**src/rtl/dct_1d_coeff_reader.sv**
```systemverilog
// dct_1d_coeff_reader
//   Reader side of the DCT cosine-coefficient ROM. It collects 8 signed
//   samples and then computes the 8-point 1D DCT X[k] for k = 0..7. Each
//   X[k] takes 8 MAC cycles (one ROM lookup per term). The rounded and
//   saturated result is held on the output until it is accepted.
//   Two instances, with a transpose buffer between them, form the 2D DCT.
// Ports
//   clk, rst            rising-edge clock, async active-high reset
//   in_valid/in_ready   sample handshake, in_data = x[n] in arrival order
//   rom_addr/rom_enb    ROM address m and decoder enable (asserted in MAC)
//   rom_cn              unsigned Q1.15 |coef|, combinational from the address
//   out_valid/out_ready coefficient handshake
//   out_data/out_index  saturated X[k] and its k
module dct_1d_coeff_reader #(
  parameter int DATA_W = 12,
  parameter int OUT_W  = 16,
  parameter int ACC_W  = DATA_W + 20
) (
  input  logic                     clk,
  input  logic                     rst,
  input  logic                     in_valid,
  output logic                     in_ready,
  input  logic signed [DATA_W-1:0] in_data,
  output logic [2:0]               rom_addr,
  output logic                     rom_enb,
  input  logic [15:0]              rom_cn,
  output logic                     out_valid,
  input  logic                     out_ready,
  output logic signed [OUT_W-1:0]  out_data,
  output logic [2:0]               out_index
);

  typedef enum logic [1:0] {LOAD, MAC, OUT} state_t;

  localparam int TERM_W = DATA_W + 17;
  localparam logic signed [ACC_W-1:0] HALF = ACC_W'(16384);
  localparam logic signed [ACC_W-1:0] OMAX = {{(ACC_W-OUT_W+1){1'b0}}, {(OUT_W-1){1'b1}}};
  localparam logic signed [ACC_W-1:0] OMIN = {{(ACC_W-OUT_W+1){1'b1}}, {(OUT_W-1){1'b0}}};

  state_t state, state_nx;
  logic signed [DATA_W-1:0] smp [8];
  logic [2:0] n, k;
  logic signed [ACC_W-1:0] acc;

  // Coefficient index fold. The 5-bit product wraps mod 32 by itself.
  // Subtracting from zero in 5 bits gives 32-p for p in 17..31.
  logic [4:0] p, mf, mi;
  logic       neg, zero;
  assign p    = {1'b0, n, 1'b1} * {2'b00, k};
  assign mf   = (p > 5'd16) ? (5'd0 - p) : p;
  assign neg  = (mf > 5'd8);
  assign mi   = neg ? (5'd16 - mf) : mf;
  assign zero = (mi == 5'd8);   // cos(pi/2): contributes nothing

  logic signed [TERM_W-1:0] term;
  logic signed [ACC_W-1:0]  term_ext, acc_sum, rnd_pre, rnd;
  logic signed [OUT_W-1:0]  sat_val;

  assign term     = smp[n] * $signed({1'b0, rom_cn});
  always_comb begin
    term_ext = {{(ACC_W-TERM_W){term[TERM_W-1]}}, term};
    if (zero)     term_ext = '0;
    else if (neg) term_ext = -term_ext;
  end
  assign acc_sum = acc + term_ext;
  assign rnd_pre = acc_sum + HALF;
  assign rnd     = rnd_pre >>> 15;
  assign sat_val = (rnd > OMAX) ? OMAX[OUT_W-1:0] :
                   (rnd < OMIN) ? OMIN[OUT_W-1:0] : rnd[OUT_W-1:0];

  always_ff @(posedge clk or posedge rst) begin
    if (rst) state <= LOAD;
    else     state <= state_nx;
  end

  always_comb begin
    state_nx  = state;
    in_ready  = 1'b0;
    rom_enb   = 1'b0;
    rom_addr  = 3'd0;
    out_valid = 1'b0;
    case (state)
      LOAD: begin
        in_ready = 1'b1;
        if (in_valid && n == 3'd7) state_nx = MAC;
      end
      MAC: begin
        rom_enb = 1'b1;
        if (!zero) rom_addr = mi[2:0];
        if (n == 3'd7) state_nx = OUT;
      end
      OUT: begin
        out_valid = 1'b1;
        if (out_ready) state_nx = (k == 3'd7) ? LOAD : MAC;
      end
      default: state_nx = LOAD;
    endcase
  end

  always_ff @(posedge clk or posedge rst) begin
    if (rst) begin
      n         <= '0;
      k         <= '0;
      acc       <= '0;
      out_data  <= '0;
      out_index <= '0;
      for (int i = 0; i < 8; i++) smp[i] <= '0;
    end else begin
      case (state)
        LOAD: if (in_valid) begin
          smp[n] <= in_data;
          n      <= n + 3'd1;   // wraps to 0 after the 8th sample
          if (n == 3'd7) begin
            k   <= '0;
            acc <= '0;
          end
        end
        MAC: begin
          n   <= n + 3'd1;
          acc <= acc_sum;
          if (n == 3'd7) begin
            out_data  <= sat_val;
            out_index <= k;
          end
        end
        OUT: if (out_ready) begin
          if (k != 3'd7) k <= k + 3'd1;
          acc <= '0;
          n   <= '0;
        end
        default: ;
      endcase
    end
  end

endmodule
```
**config.mk**
```make
export PLATFORM = ihp-sg13g2
export DESIGN_NAME = dct_1d_coeff_reader
export DESIGN_NICKNAME = d
export VERILOG_FILES = /design/src/rtl/dct_1d_coeff_reader.sv
export SDC_FILE = /design/constraint.sdc
export NUM_CORES = 1
export LEC_CHECK = 0
export BUFFER_PORTS_ARGS = -buffer_cell sg13g2_buf_4
export CORE_MARGIN = 25
export CORE_UTILIZATION = 45
export CTS_CLUSTER_DIAMETER = 80
export DETAILED_ROUTE_END_ITERATION = 8
export SYNTH_ARGS = -nofsm -noshare
export SYNTH_HDL_FRONTEND = slang
export SYNTH_SLANG_ARGS = --single-unit
```
**constraint.sdc**
```tcl
create_clock -name clk -period 9.6 [get_ports clk]
set_clock_uncertainty 0.15 [all_clocks]
set_input_delay 1.92 -clock clk [delete_from_list [all_inputs] [get_ports clk]]
set_output_delay 1.92 -clock clk [all_outputs]
set_load 0.1 [all_outputs]
```
**ihp-sg13g2_excerpts/config.mk**
```make
# Excerpt of ihp-sg13g2/config.mk
# The design's config.mk overrides what is set with ?=.
export DONT_USE_CELLS += \
sg13g2_lgcp_1 \
sg13g2_sighold \
sg13g2_slgcp_1 \
sg13g2_dfrbp_2
export IO_PLACER_V ?= Metal2
export IO_PLACER_H ?= Metal3
export CORE_MARGIN ?= 17.5
export PLACE_DENSITY ?= 0.65
export MIN_ROUTING_LAYER    ?= Metal2
export MAX_ROUTING_LAYER    ?= Metal5
```
**ihp-sg13g2_excerpts/tech.lef**
```lef
# Excerpt of ihp-sg13g2/lef/sg13g2_tech.lef
LAYER Metal2
  TYPE ROUTING ;
  DIRECTION VERTICAL ;
  PITCH 0.48 ;
  WIDTH 0.20 ;
END Metal2
LAYER Metal3
  TYPE ROUTING ;
  DIRECTION HORIZONTAL ;
  PITCH 0.42 ;
  WIDTH 0.20 ;
END Metal3
LAYER Metal4
  TYPE ROUTING ;
  DIRECTION VERTICAL ;
  PITCH 0.48 ;
  WIDTH 0.20 ;
END Metal4
LAYER Metal5
  TYPE ROUTING ;
  DIRECTION HORIZONTAL ;
  PITCH 0.42 ;
  WIDTH 0.20 ;
END Metal5
# Excerpt of ihp-sg13g2/lef/sg13g2_stdcell.lef
SITE CoreSite
  CLASS CORE ;
  SIZE 0.48 BY 3.78 ;
END CoreSite
```
**ihp-sg13g2_excerpts/setRC.tcl**
```tcl
# Excerpt of ihp-sg13g2/setRC.tcl
# Resistance in kohm and capacitance in pF, per um of wire. Final timing uses extracted values instead.
set_layer_rc -layer Metal2 -resistance 2.53519E-03 -capacitance 1.69121E-04
set_layer_rc -layer Metal3 -resistance 1.54329E-03 -capacitance 1.82832E-04
set_layer_rc -layer Metal4 -resistance 6.31424E-04 -capacitance 1.66454E-04
set_layer_rc -layer Metal5 -resistance 6.84051E-04 -capacitance 8.57431E-05
set_wire_rc -signal -resistance 2.07259E-03 -capacitance 1.73072E-04
set_wire_rc -clock -resistance 2.48603E-03 -capacitance 1.44812E-04
```
**ihp-sg13g2_excerpts/cells.lib**
```liberty
/* Parts of the Liberty data used for synthesis and timing (excerpt, values as in the source). It
   holds, for a selection of cell families, the type with the most instances after synthesis (run
   1). It also covers part of the worst setup path after layout (run 1). Delay tables are given for
   some arcs of that path, cut to the rows and columns near its slews and loads. Of an arc's
   conditions, only those that set its delay on the path are kept. Other cells, attributes and
   tables are omitted. */
/* ihp-sg13g2/lib/sg13g2_stdcell_typ_1p20V_25C.lib */
library (sg13g2_stdcell_typ_1p20V_25C) {
  delay_model : table_lookup;
  capacitive_load_unit (1,pf);
  leakage_power_unit : "1pW";
  time_unit : "1ns";
  voltage_unit : "1V";
  input_threshold_pct_fall : 50;
  input_threshold_pct_rise : 50;
  nom_temperature : 25;
  nom_voltage : 1.2;
  output_threshold_pct_fall : 50;
  output_threshold_pct_rise : 50;
  slew_lower_threshold_pct_fall : 20;
  slew_lower_threshold_pct_rise : 20;
  slew_upper_threshold_pct_fall : 80;
  slew_upper_threshold_pct_rise : 80;
  operating_conditions (sg13g2_stdcell_typ_1p20V_25C) {
    process : 1;
    temperature : 25;
    voltage : 1.2;
  }
  lu_table_template (TIMING_DELAY_7x7ds1) {
    variable_1 : input_net_transition;
    variable_2 : total_output_net_capacitance;
  }
  cell (sg13g2_a221oi_1) {
    area : 14.5152;
    pin (Y) {
      direction : "output";
      function : "!((A1*A2)+(B1*B2)+C1)";
      timing () {
        related_pin : "A1";
        timing_sense : negative_unate;
        timing_type : combinational;
        when : "(A2 * !B1 * !B2 * !C1)";
        cell_fall (TIMING_DELAY_7x7ds1) {
          index_1 ("0.0186, 0.0966, 0.174");
          index_2 ("0.001, 0.0234, 0.039");
          values ( \
            "0.0513112, 0.151401, 0.216943", \
            "0.0874307, 0.193523, 0.25923", \
            "0.111719, 0.232021, 0.300224" \
          );
        }
      }
    }
    pin (A1) {
      direction : "input";
      capacitance : 0.00296655;
    }
    pin (A2) {
      direction : "input";
      capacitance : 0.00300247;
    }
    pin (B1) {
      direction : "input";
      capacitance : 0.00292453;
    }
    pin (B2) {
      direction : "input";
      capacitance : 0.00302059;
    }
    pin (C1) {
      direction : "input";
      capacitance : 0.0028559;
    }
  }
  cell (sg13g2_buf_4) {
    area : 14.5152;
    pin (X) {
      direction : "output";
      function : "A";
      timing () {
        related_pin : "A";
        timing_sense : positive_unate;
        timing_type : combinational;
        cell_rise (TIMING_DELAY_7x7ds1) {
          index_1 ("0.0186, 0.0966");
          index_2 ("0.001, 0.0936");
          values ( \
            "0.0708627, 0.146472", \
            "0.112562, 0.189354" \
          );
        }
      }
    }
    pin (A) {
      direction : "input";
      capacitance : 0.00370215;
    }
  }
  cell (sg13g2_nand2_1) {
    area : 7.2576;
    cell_leakage_power : 81.2456;
    pin (Y) {
      direction : "output";
      function : "!(A*B)";
    }
    pin (A) {
      direction : "input";
      capacitance : 0.00288593;
    }
    pin (B) {
      direction : "input";
      capacitance : 0.00297812;
    }
  }
  cell (sg13g2_nand2b_1) {
    area : 9.072;
    pin (Y) {
      direction : "output";
      function : "!(!A_N*B)";
      timing () {
        related_pin : "A_N";
        timing_sense : positive_unate;
        timing_type : combinational;
        cell_rise (TIMING_DELAY_7x7ds1) {
          index_1 ("0.0186, 0.0966, 0.174");
          index_2 ("0.001, 0.0234");
          values ( \
            "0.0520899, 0.117563", \
            "0.0854411, 0.151485", \
            "0.106475, 0.173123" \
          );
        }
      }
    }
    pin (A_N) {
      direction : "input";
      capacitance : 0.00224218;
    }
    pin (B) {
      direction : "input";
      capacitance : 0.00302537;
    }
  }
  cell (sg13g2_nor2_1) {
    area : 7.2576;
    pin (Y) {
      direction : "output";
      function : "!(A+B)";
      timing () {
        related_pin : "B";
        timing_sense : negative_unate;
        timing_type : combinational;
        cell_fall (TIMING_DELAY_7x7ds1) {
          index_1 ("0.0186, 0.0966, 0.174");
          index_2 ("0.001, 0.0234, 0.039");
          values ( \
            "0.0219387, 0.0737406, 0.108211", \
            "0.0431965, 0.119781, 0.157191", \
            "0.0545436, 0.154157, 0.198188" \
          );
        }
      }
    }
    pin (A) {
      direction : "input";
      capacitance : 0.00304068;
    }
    pin (B) {
      direction : "input";
      capacitance : 0.00291906;
    }
  }
  cell (sg13g2_o21ai_1) {
    area : 9.072;
    cell_leakage_power : 126.64;
    pin (Y) {
      direction : "output";
      function : "!((A1+A2)*B1)";
      timing () {
        related_pin : "A1";
        timing_sense : negative_unate;
        timing_type : combinational;
        cell_fall (TIMING_DELAY_7x7ds1) {
          index_1 ("0.174, 0.3294");
          index_2 ("0.001, 0.0234");
          values ( \
            "0.089886, 0.206298", \
            "0.11147, 0.254549" \
          );
        }
      }
    }
    pin (A1) {
      direction : "input";
      capacitance : 0.00337155;
    }
    pin (A2) {
      direction : "input";
      capacitance : 0.0033406;
    }
    pin (B1) {
      direction : "input";
      capacitance : 0.00320963;
    }
  }
  cell (sg13g2_xnor2_1) {
    area : 14.5152;
    cell_leakage_power : 194.767;
    pin (Y) {
      direction : "output";
      function : "!(A^B)";
      timing () {
        related_pin : "A";
        timing_sense : non_unate;
        timing_type : combinational;
        cell_fall (TIMING_DELAY_7x7ds1) {
          index_1 ("0.0966, 0.174, 0.3294");
          index_2 ("0.001, 0.0234");
          values ( \
            "0.0771565, 0.180533", \
            "0.0959418, 0.212407", \
            "0.121883, 0.265173" \
          );
        }
      }
    }
    pin (A) {
      direction : "input";
      capacitance : 0.00562179;
    }
    pin (B) {
      direction : "input";
      capacitance : 0.00508831;
    }
  }
}
```
# Cells and area after synthesis (run 1), for the excerpt's cell types
# synth_cells_by_type
lib_cell	n	area_um2
nand2_1	309	2242.6
xnor2_1	268	3890.1
o21ai_1	260	2358.7
nor2_1	209	1516.8
a221oi_1	64	929.0
nand2b_1	63	571.5
buf_4	50	725.8
types not in the excerpt (34)	1647	24249.9
all cells	2870	36484.4

# Cell delays on the worst setup path of the routed design (run 1)
# Extracted parasitics: loads include the wires, and delays are computed at the effective capacitance, not at the whole load.
# layout_launch
kind	input -> register
port_arrival_ns	1.9200
# layout_path_arcs
lib_cell	arc	edge_in_out	input_wire_delay_ns	in_slew_ns	fanout	load_pF	cell_delay_ns	t_out_ns
buf_4	A -> X	rise -> rise	0.0004	0.0009	2	0.0062	0.0656	1.9860
buf_1	A -> X	rise -> rise	0.0000	0.0232	8	0.0342	0.1475	2.1335
buf_1	A -> X	rise -> rise	0.0002	0.1449	8	0.0387	0.2052	2.3389
a221oi_1	A1 -> Y	rise -> fall	0.0003	0.1634	2	0.0067	0.1387	2.4779
o21ai_1	A2 -> Y	fall -> rise	0.0000	0.1409	5	0.0240	0.2761	2.7540
and4_1	D -> X	rise -> rise	0.0003	0.2658	6	0.0304	0.3131	3.0674
nor3_1	A -> Y	rise -> fall	0.0003	0.1415	1	0.0044	0.0814	3.1490
a221oi_1	C1 -> Y	fall -> rise	0.0001	0.0618	4	0.0184	0.2076	3.3566
o21ai_1	A1 -> Y	rise -> fall	0.0004	0.2870	2	0.0063	0.1375	3.4946
a21oi_1	A2 -> Y	fall -> rise	0.0000	0.0853	3	0.0121	0.1460	3.6406
nor4_1	D -> Y	rise -> fall	0.0001	0.1265	1	0.0043	0.0682	3.7089
a221oi_1	B2 -> Y	fall -> rise	0.0000	0.0915	5	0.0224	0.3260	4.0350
[15 not listed]	n/a	n/a	n/a	n/a	n/a	n/a	n/a	n/a
a221oi_1	B2 -> Y	fall -> rise	0.0002	0.1520	6	0.0318	0.4305	7.1314
a21oi_1	A2 -> Y	rise -> fall	0.0003	0.4474	1	0.0076	0.1793	7.3110
a21oi_2	B1 -> Y	fall -> rise	0.0001	0.1129	3	0.0161	0.1187	7.4298
xnor2_1	A -> Y	rise -> fall	0.0001	0.1004	3	0.0176	0.1549	7.5848
nor4_2	C -> Y	fall -> rise	0.0001	0.1221	2	0.0114	0.1840	7.7690
nand2b_1	B -> Y	rise -> fall	0.0001	0.1591	6	0.0375	0.2531	8.0222
a21oi_2	B1 -> Y	fall -> rise	0.0011	0.2291	3	0.0167	0.1497	8.1730
nor2_1	B -> Y	rise -> fall	0.0001	0.1200	1	0.0040	0.0579	8.2310
a21o_1	A2 -> X	fall -> fall	0.0000	0.0511	8	0.0396	0.2155	8.4466
buf_1	A -> X	fall -> fall	0.0002	0.1324	8	0.0574	0.2272	8.6740
nor3_2	A -> Y	fall -> rise	0.0013	0.1819	1	0.0068	0.1379	8.8132
nand2b_1	A_N -> Y	rise -> rise	0.0001	0.0932	1	0.0038	0.0921	8.9054
# layout_path_end
t_arrival_ns	8.9054
required_time_ns	9.6185
path_slack_ns	0.7131

==> results.toml, run 1 <==
[run_status]
status = "complete, but fails checks"
violations = "max-fanout violations"

[synthesis]
synth_simple_gate_area_share_pct = 24.5
ys.warnings.count = 1
ys_ff_latch = 155
muxShareOfSynthArea_pct = 8.75
syn_nets = 2902
netlist.area_leader.share_pct = 20.8
synth_seq_area_share_pct = 20.8
synth_compound_area_share_pct = 20.0
yosysTopAreaCell = "dfrbpq_1"
yosys_most_used_dff = "dfrbpq_1"
synth_cells = 2870
synthTopCellsByCount = "nand2_1 (309), xnor2_1 (268), o21ai_1 (260), a21oi_1 (213), nor2_1 (209)"
synth_area_per_cell_um2 = 12.7
synth.most_common_cell = "nand2_1"
synth_xor_area_share_pct = 15.0
synth_comb_area_leader = "simple AND/OR/NAND/NOR gates"
synth_area_mm2 = 0.0365
synthTopCellsByArea = "dfrbpq_1 (21%), xnor2_1 (11%), mux2_1 (8.0%)"
ys_types = 41

[clock_tree]
root_buffer = "buf_16"
clk_pin_slew_ns = 0.02
cts_setup_buffers = 0
htreeDepth = 5
postCtsHoldBufs = 0
clk-insertion-delay-late_ns = 0.30
cts_buffers = 49
clock-sinks = 155
cts_resized = 0
clock_path_buffers = 3
cts_tree = "built"

[critical_path]
max_stage_delay_ns = 0.43
worst_r2r_path_depth = 44
critPathMaxFanout = 8
worstSetupPathType = "input port to register"
endpoint_kind = "register"
cp-start-kind = "input port"
cp_slowest_cell = "a221oi_1"
worstPathRequired_ns = 9.62
critical_path.most_common_cell = "a221oi_1"
worstPathArrival_ns = 8.91

[drt]
vias = 19400
avgViaCountPerCell = 6.90
drtIter0Drc = 1272
wl_metal3_um = 33300
dr.max_layer_used = "Metal5"
drtPass1Iterations = 5
remaining_drc_errors = 0
ant_nets = 0
routed_wl_um = 77700
wl_metal2_um = 39600
wl_per_cell_um = 27.6
wl_metal4_um = 4700

[sta]
tightest_slew_ns = 0.942
setup_viol = 0
slew_headroom_pct = 62.4
timing.fmax_mhz = 113
totalNegativeSetupSlack_ns = 0
drv_fanout = 1
whs_ns = 0.133
final_hold_viol_count = 0
fin_crit_ns = 8.89
slew_viol_final = 0
period_share_pct = 92.6
rsz0062_at_grt = "no"

[global_route]
grt_pass1_wl_um = 122000
grt_usage_pct = 8.95
grt_pass1_vias = 18600
overflow = 0
grt_max_degree = 17
antenna_found_initial = 0

[place]
place_congestion = 0.522
dp_hpwl_um = 62700
portBuffers = 56

[min_path]
hold_class = "register to register"
hold_depth = 2

[final_layout]
drive_gt1_share_pct = 5.29
antenna_cells = 0
syn_to_final_growth_pct = 2.42
final_nets = 2846

[flow_run]
timing.max_cap.violations = 0

[floorplan]
io_pins = 57
die_w_um = 335
die_h_um = 335
rows = 74
dieArea_mm2 = 0.112
core_mm2 = 0.0795
tap_cells = 0
initial_core_util_pct = 45.9
worst max-delay path: cells and delay by family:
family	cells	cell delay [ns]
buffers and inverters	4	0.66
AND/OR/NAND/NOR	10	1.41
XOR/XNOR	2	0.30
AO/OA/AOI/OAI	23	4.62
layer usage:
layer	track usage, %	vias to the layer above
Metal1	-	9759
Metal2	22.4	8921
Metal5	0	-
Metal4	0.306	12
Metal3	13.9	739
area by class of cell:
| type | instances | area (um2) |
|---|---|---|
| Clock buffer | 49 | 2220 |
| Clock inverter | 5 | 27.2 |
| Fill cell | 4791 | 42100 |
| Inverter | 99 | 541 |
| Multi-Input combinational cell | 2280 | 24900 |
| Sequential cell | 155 | 7590 |
| Timing Repair Buffer | 229 | 2070 |
flip-flops by register name, summed over array words and instances, names as in the netlist:
name,cells
acc,32
k,3
n,3
out_data,16
out_index,3
smp,96
state,2
stage by stage:
step                      utilization, %  area (um2)  instances  worst slack, ns
after floorplan                        -       36500       2870             2.06
after global placement              44.2       35100       2763            0.846
after detailed placement            44.2       35100       2763            0.535
after CTS                           47.0       37400       2817            0.845
after global routing                47.0       37400       2817           0.0232
final                               47.0       37400       2817            0.713
worst paths after layout:
path | end | slack, ns | from
worst max-delay path | out_data[6] | 0.71 | rom_cn[1]
worst min-delay path | out_data[15] | 0.13 | out_data[15]
worst max register to register | out_data[6] | 0.89 | n[1]
worst min register to register | out_data[15] | 0.13 | out_data[15]
max in group asynchronous | smp[37] | 5.85 | rst
min in group asynchronous | acc[29] | 1.85 | rst
cells by family (layout without fill, tap and decap cells):
logic type / after synthesis / count (layout)
flip-flops: 155 / 155
AND/OR/NAND/NOR: 1023 / 1023
XOR/XNOR: 378 / 378
buffers and inverters: 435 / 382
multiplexers: 169 / 169
AO/OA/AOI/OAI: 710 / 710
layout by cell type (no fill, tap or decap), types with 84 or more instances in the layout:
master | Yosys | final
mux2_1 | 160 | 160
nand2_1 | 309 | 309
nor2_1 | 209 | 209
a21oi_1 | 213 | 213
o21ai_1 | 260 | 260
xnor2_1 | 268 | 268
nand3_1 | 89 | 89
inv_1 | 98 | 103
dfrbpq_1 | 155 | 155
xor2_1 | 110 | 110
a22oi_1 | 84 | 84
buf_1 | 184 | 173
Power of run 1 is left out: the tool's default activity adds up to more than one toggle a clock period on the data nets, which glitch-free logic cannot reach.
==> run 2: changes to the inputs <==
--- a/config.mk
+++ b/config.mk
@@ -6,7 +6,7 @@
 export NUM_CORES = 1
 export LEC_CHECK = 0
 export BUFFER_PORTS_ARGS = -buffer_cell sg13g2_buf_4
-export CORE_MARGIN = 25
+export CORE_MARGIN = 24
 export CORE_UTILIZATION = 45
 export CTS_CLUSTER_DIAMETER = 80
 export DETAILED_ROUTE_END_ITERATION = 8
==> constraint.sdc (replaced) <==
create_clock -name clk -period 8.7 [get_ports clk]
set_clock_uncertainty 0.15 [all_clocks]
set_input_delay 1.74 -clock clk [delete_from_list [all_inputs] [get_ports clk]]
set_output_delay 1.74 -clock clk [all_outputs]
set_load 0.1 [all_outputs]
==> run 2 against run 1 <==
Compared with the run above: highest routed layer unchanged; setup slack got worse by 0.17 ns; die area shrank 1.2%; the run still ends with max-fanout violations unresolved; via count increased by 0.33%; first-iteration DRC count down 11%; design area is 0.60% higher; count of clock-buffer cells in the layout unchanged; critical endpoint is now out_data[3]; wire length grew 1.1%; non-clock buffer count grew 24; flip-flop and latch count unchanged; final cell count up 0.85%; critical path depth unchanged.
==> results.toml, run 2 (synthesis gave the netlist of run 1 again) <==
[run_status]
violations = "max-fanout violations"
status = "complete, but fails checks"

[global_route]
grt_max_degree = 17
grt_pass1_vias = 19000
grt_usage_pct = 9.08
overflow = 0
antenna_found_initial = 0
grt_pass1_wl_um = 123000

[critical_path]
cp_slowest_cell = "nor4_2"
worstPathRequired_ns = 8.73
max_stage_delay_ns = 0.27
cp-start-kind = "input port"
crit_family = "compound AO/OA/AOI/OAI gates"
endpoint_kind = "register"
worstSetupPathType = "input port to register"
critPathMaxFanout = 8
cp_num_buf_inv = 4
critical_path.most_common_cell = "o21ai_1"
worstPathArrival_ns = 8.18

[sta]
slew_headroom_pct = 72.4
totalNegativeSetupSlack_ns = 0
period_share_pct = 93.8
slew_viol_final = 0
final_hold_viol_count = 0
timing.fmax_mhz = 123
tightest_slew_ns = 0.692
setup_viol = 0
fin_crit_ns = 8.16
drv_fanout = 1

[drt]
routed_wl_um = 78600
wl_metal2_um = 38100
drtPass1Iterations = 5
vias = 19500
remaining_drc_errors = 0
drtIter0Drc = 1130
avgViaCountPerCell = 6.86
wl_per_cell_um = 27.7
wl_metal3_um = 36700
ant_nets = 0
wl_metal4_um = 3750

[final_layout]
top_register = "smp"
antenna_cells = 0
drive_gt1_share_pct = 5.46
largest_reg_flops = 96
layout_commonest_cell = "nand2_1"
final_nets = 2870
reg_top3 = "smp: 96 flops, acc: 32 flops, out_data: 16 flops"
final_cell_mix = "nand2_1 (308), xnor2_1 (268), o21ai_1 (260)"
fin_util_pct = 47.2
final_area_mm2 = 0.0376
fill_cells = 4872
syn_to_final_growth_pct = 3.03

[floorplan]
tap_cells = 0
die_h_um = 333
die_w_um = 333
core_mm2 = 0.0796
initial_core_util_pct = 45.8
dieArea_mm2 = 0.111
rows = 74
io_pins = 57

[clock_tree]
clock-sinks = 155
htreeDepth = 5
clk_pin_slew_ns = 0.02
clock_path_buffers = 3
postCtsHoldBufs = 0
clk-insertion-delay-late_ns = 0.30
root_buffer = "buf_16"
cts_tree = "built"
cts_buffers = 49

[flow_run]
timing.max_cap.violations = 0

[place]
portBuffers = 56
dp_hpwl_um = 63600
placed_area_mm2 = 0.0352
place_congestion = 0.513

[min_path]
hold_class = "register to register"
## run 2: changes by cell type in the layout (fill, tap and decap cells not counted)
| cell | before | now |
|---|---|---|
| nand2_2 | 5 | 6 |
| buf_8 | 0 | 2 |
| nor4_2 | 5 | 6 |
| buf_2 | 0 | 2 |
| buf_1 | 173 | 193 |
| nand2_1 | 309 | 308 |
| nor4_1 | 10 | 9 |
## run 2: final timing paths
| check | from | to | slack, ns | cells past startpoint |
|---|---|---|---|---|
| setup reg to reg | n[1] | out_data[3] | 0.69 | 44 |
| setup / recovery | rom_cn[3] | out_data[3] | 0.54 | 39 |
| min in group asynchronous | rst | acc[27] | 1.66 | 2 |
| hold reg to reg | out_index[2] | out_index[2] | 0.14 | 2 |
| max in group asynchronous | rst | smp[66] | 5.49 | 7 |
| hold / removal | out_index[2] | out_index[2] | 0.14 | 2 |
## run 2: layout make-up
cell class | count | area (um2) | share of cell area [%]
Multi-Input combinational cell | 2280 | 24900 | 66.3
Clock inverter | 5 | 27.2 | 0.0724
Clock buffer | 49 | 2220 | 5.91
Sequential cell | 155 | 7590 | 20.2
Inverter | 99 | 541 | 1.44
Timing Repair Buffer | 253 | 2280 | 6.06
## run 2: through the flow
stage | hold slack (ns) | instances | setup slack [ns]
after floorplan | 0.132 | 2870 | 1.34
after global placement | 0.126 | 2780 | 0.396
after detailed placement | 0.135 | 2780 | 0.126
after CTS | 0.142 | 2834 | 0.458
after global routing | 0.166 | 2841 | -0.00952
final | 0.137 | 2841 | 0.543
## run 2: tightest hold or removal path, cell delays in order, from the launching register on
cell and delay (ns):
dfrbpq_1 0.18, nand2_1 0.04, o21ai_1 0.04
## run 2: metal layers
metal,up-vias,part of all wire (%),track usage [%]
Metal1,9824,-,-
Metal4,8,4.8,0.320
Metal5,-,0.027,0
Metal3,601,47,15.4
Metal2,9063,48,21.2
## run 2: what timing repair did
| item | CTS | global route |
|---|---|---|
| resized for setup | 0 | 2 |
| setup buffers | 0 | 7 |
| endpoints found under the setup margin | 0 | 15 |
Power of run 2 is left out for the same reason.
==> run 3: changes to the inputs <==
--- a/config.mk
+++ b/config.mk
@@ -10,6 +10,7 @@
 export CORE_UTILIZATION = 45
 export CTS_CLUSTER_DIAMETER = 80
 export DETAILED_ROUTE_END_ITERATION = 8
+export RECOVER_POWER = 25
 export SYNTH_ARGS = -nofsm -noshare
 export SYNTH_HDL_FRONTEND = slang
 export SYNTH_SLANG_ARGS = --single-unit
==> run 3 against run 2 <==
Compared with the run above: the run still ends with max-fanout violations unresolved; non-clock buffer count is the same; count of clock-buffer cells in the layout stayed put; first-iteration DRC count shrank 2.7%; largest cell class unchanged.
==> results.toml, run 3 (synthesis gave the netlist of run 1 again) <==
[critical_path]
max_stage_delay_ns = 0.27
worstPathArrival_ns = 8.22
r2r_setup_slack_ns = 0.66
worstPathRequired_ns = 8.73
worst_r2r_path_depth = 42
critPathMaxFanout = 8
critical_path.most_common_cell = "o21ai_1"
r2r-start = "n[1]"
cp_slowest_cell = "nor4_2"
endpoint_kind = "register"
worstSetupPathType = "input port to register"
r2r-end = "out_data[3]"
cp-start-kind = "input port"

[final_layout]
drive_gt1_share_pct = 5.14
syn_to_final_growth_pct = 2.89
layout_commonest_cell = "nand2_1"
fill_cells = 4879
reg_top3 = "smp: 96 flops, acc: 32 flops, out_data: 16 flops"
final_nets = 2870
antenna_cells = 0
largest_reg_flops = 96
top_register = "smp"
final_cell_mix = "nand2_1 (308), xnor2_1 (268), o21ai_1 (260)"

[sta]
slew_viol_final = 0
worst_slack_ns = 0.513
timing.fmax_mhz = 122
fin_crit_ns = 8.19
period_share_pct = 94.1
tightest_slew_ns = 0.697
final_hold_viol_count = 0
setup_viol = 0
drv_fanout = 1
slew_headroom_pct = 72.2

[clock_tree]
clk-insertion-delay-late_ns = 0.30
root_buffer = "buf_16"
clock-sinks = 155
clock_path_buffers = 3
htreeDepth = 5
cts_buffers = 49
cts_tree = "built"
clk_pin_slew_ns = 0.02

[floorplan]
core_mm2 = 0.0796
dieArea_mm2 = 0.111
initial_core_util_pct = 45.8
rows = 74
tap_cells = 0
die_w_um = 333
io_pins = 57
die_h_um = 333

[drt]
avgViaCountPerCell = 6.88
wl_metal4_um = 3910
wl_per_cell_um = 27.7
ant_nets = 0
vias = 19600
drtPass1Iterations = 6
wl_metal2_um = 37900
remaining_drc_errors = 0
drtIter0Drc = 1099
routed_wl_um = 78600
wl_metal3_um = 36700

[place]
dp_hpwl_um = 63600
place_congestion = 0.513
pre_cts_ws_ns = 0.126
portBuffers = 56

[global_route]
overflow = 0
antenna_found_initial = 0
grt_pass1_vias = 19000
grt_pass1_wl_um = 123000
grt_max_degree = 17
grt_usage_pct = 9.08

[min_path]
hold_class = "register to register"
hp-start = "out_index[2]"
hold_depth = 2
hold-path-endpoint = "out_index[2]"

[flow_run]
timing.max_cap.violations = 0

[run_status]
violations = "max-fanout violations"
status = "complete, but fails checks"
-- run 3: cell count changes in the layout (fill, tap and decap cells not counted) --
cell           delta
buf_1             +7
buf_4             -9
dlygate4sd2_1     +2
-- run 3: per-stage QoR --
| step | instances | util (%) | instance area, um2 | hold slack [ns] | setup TNS (ns) |
|---|---|---|---|---|---|
| after floorplan | 2870 | - | 36500 | 0.132 | 0 |
| after global placement | 2780 | 44.3 | 35200 | 0.126 | 0 |
| after detailed placement | 2780 | 44.3 | 35200 | 0.135 | 0 |
| after CTS | 2834 | 47.1 | 37500 | 0.142 | 0 |
| after global routing | 2841 | 47.2 | 37500 | 0.166 | -0.0106 |
| final | 2841 | 47.2 | 37500 | 0.137 | 0 |
-- run 3: cell type report --
class	instances	area, um2	area share (%)
Timing Repair Buffer	253	2230	5.93
Sequential cell	155	7590	20.2
Multi-Input combinational cell	2280	24900	66.4
Clock buffer	49	2220	5.92
Inverter	99	541	1.44
Clock inverter	5	27.2	0.0725
-- run 3: critical path: cells and delay by family --
kind | cells | cell delay, ns
buf+inv | 4 | 0.63
mux | 2 | 0.44
xor+xnor | 4 | 0.91
compound gates | 15 | 2.32
simple gates | 14 | 2.21
-- run 3: metal layers --
metal | up-vias | share of wire (%) | track usage (%)
Metal4 | 14 | 5.0 | 0.320
Metal1 | 9824 | - | -
Metal2 | 9080 | 48 | 21.2
Metal3 | 636 | 47 | 15.4
Metal5 | - | 0.15 | 0
-- run 3: timing repair --
action | 4_1_cts | 5_1_grt
setup endpoints to repair | 0 | 15
hold buffers | 0 | 0
resized for setup | 0 | 2
setup buffers | 0 | 7
-- run 3: worst max path at each step --
stage	from	to	cells past startpoint
finish	rom_cn[3]	out_data[3]	39
global route	rom_cn[3]	out_data[3]	39
global placement	rom_cn[3]	out_data[9]	36
detailed placement	rom_cn[3]	out_data[3]	38
CTS	rom_cn[3]	out_data[3]	38
floorplan	rom_cn[3]	out_data[5]	51
Power of run 3 is left out for the same reason.
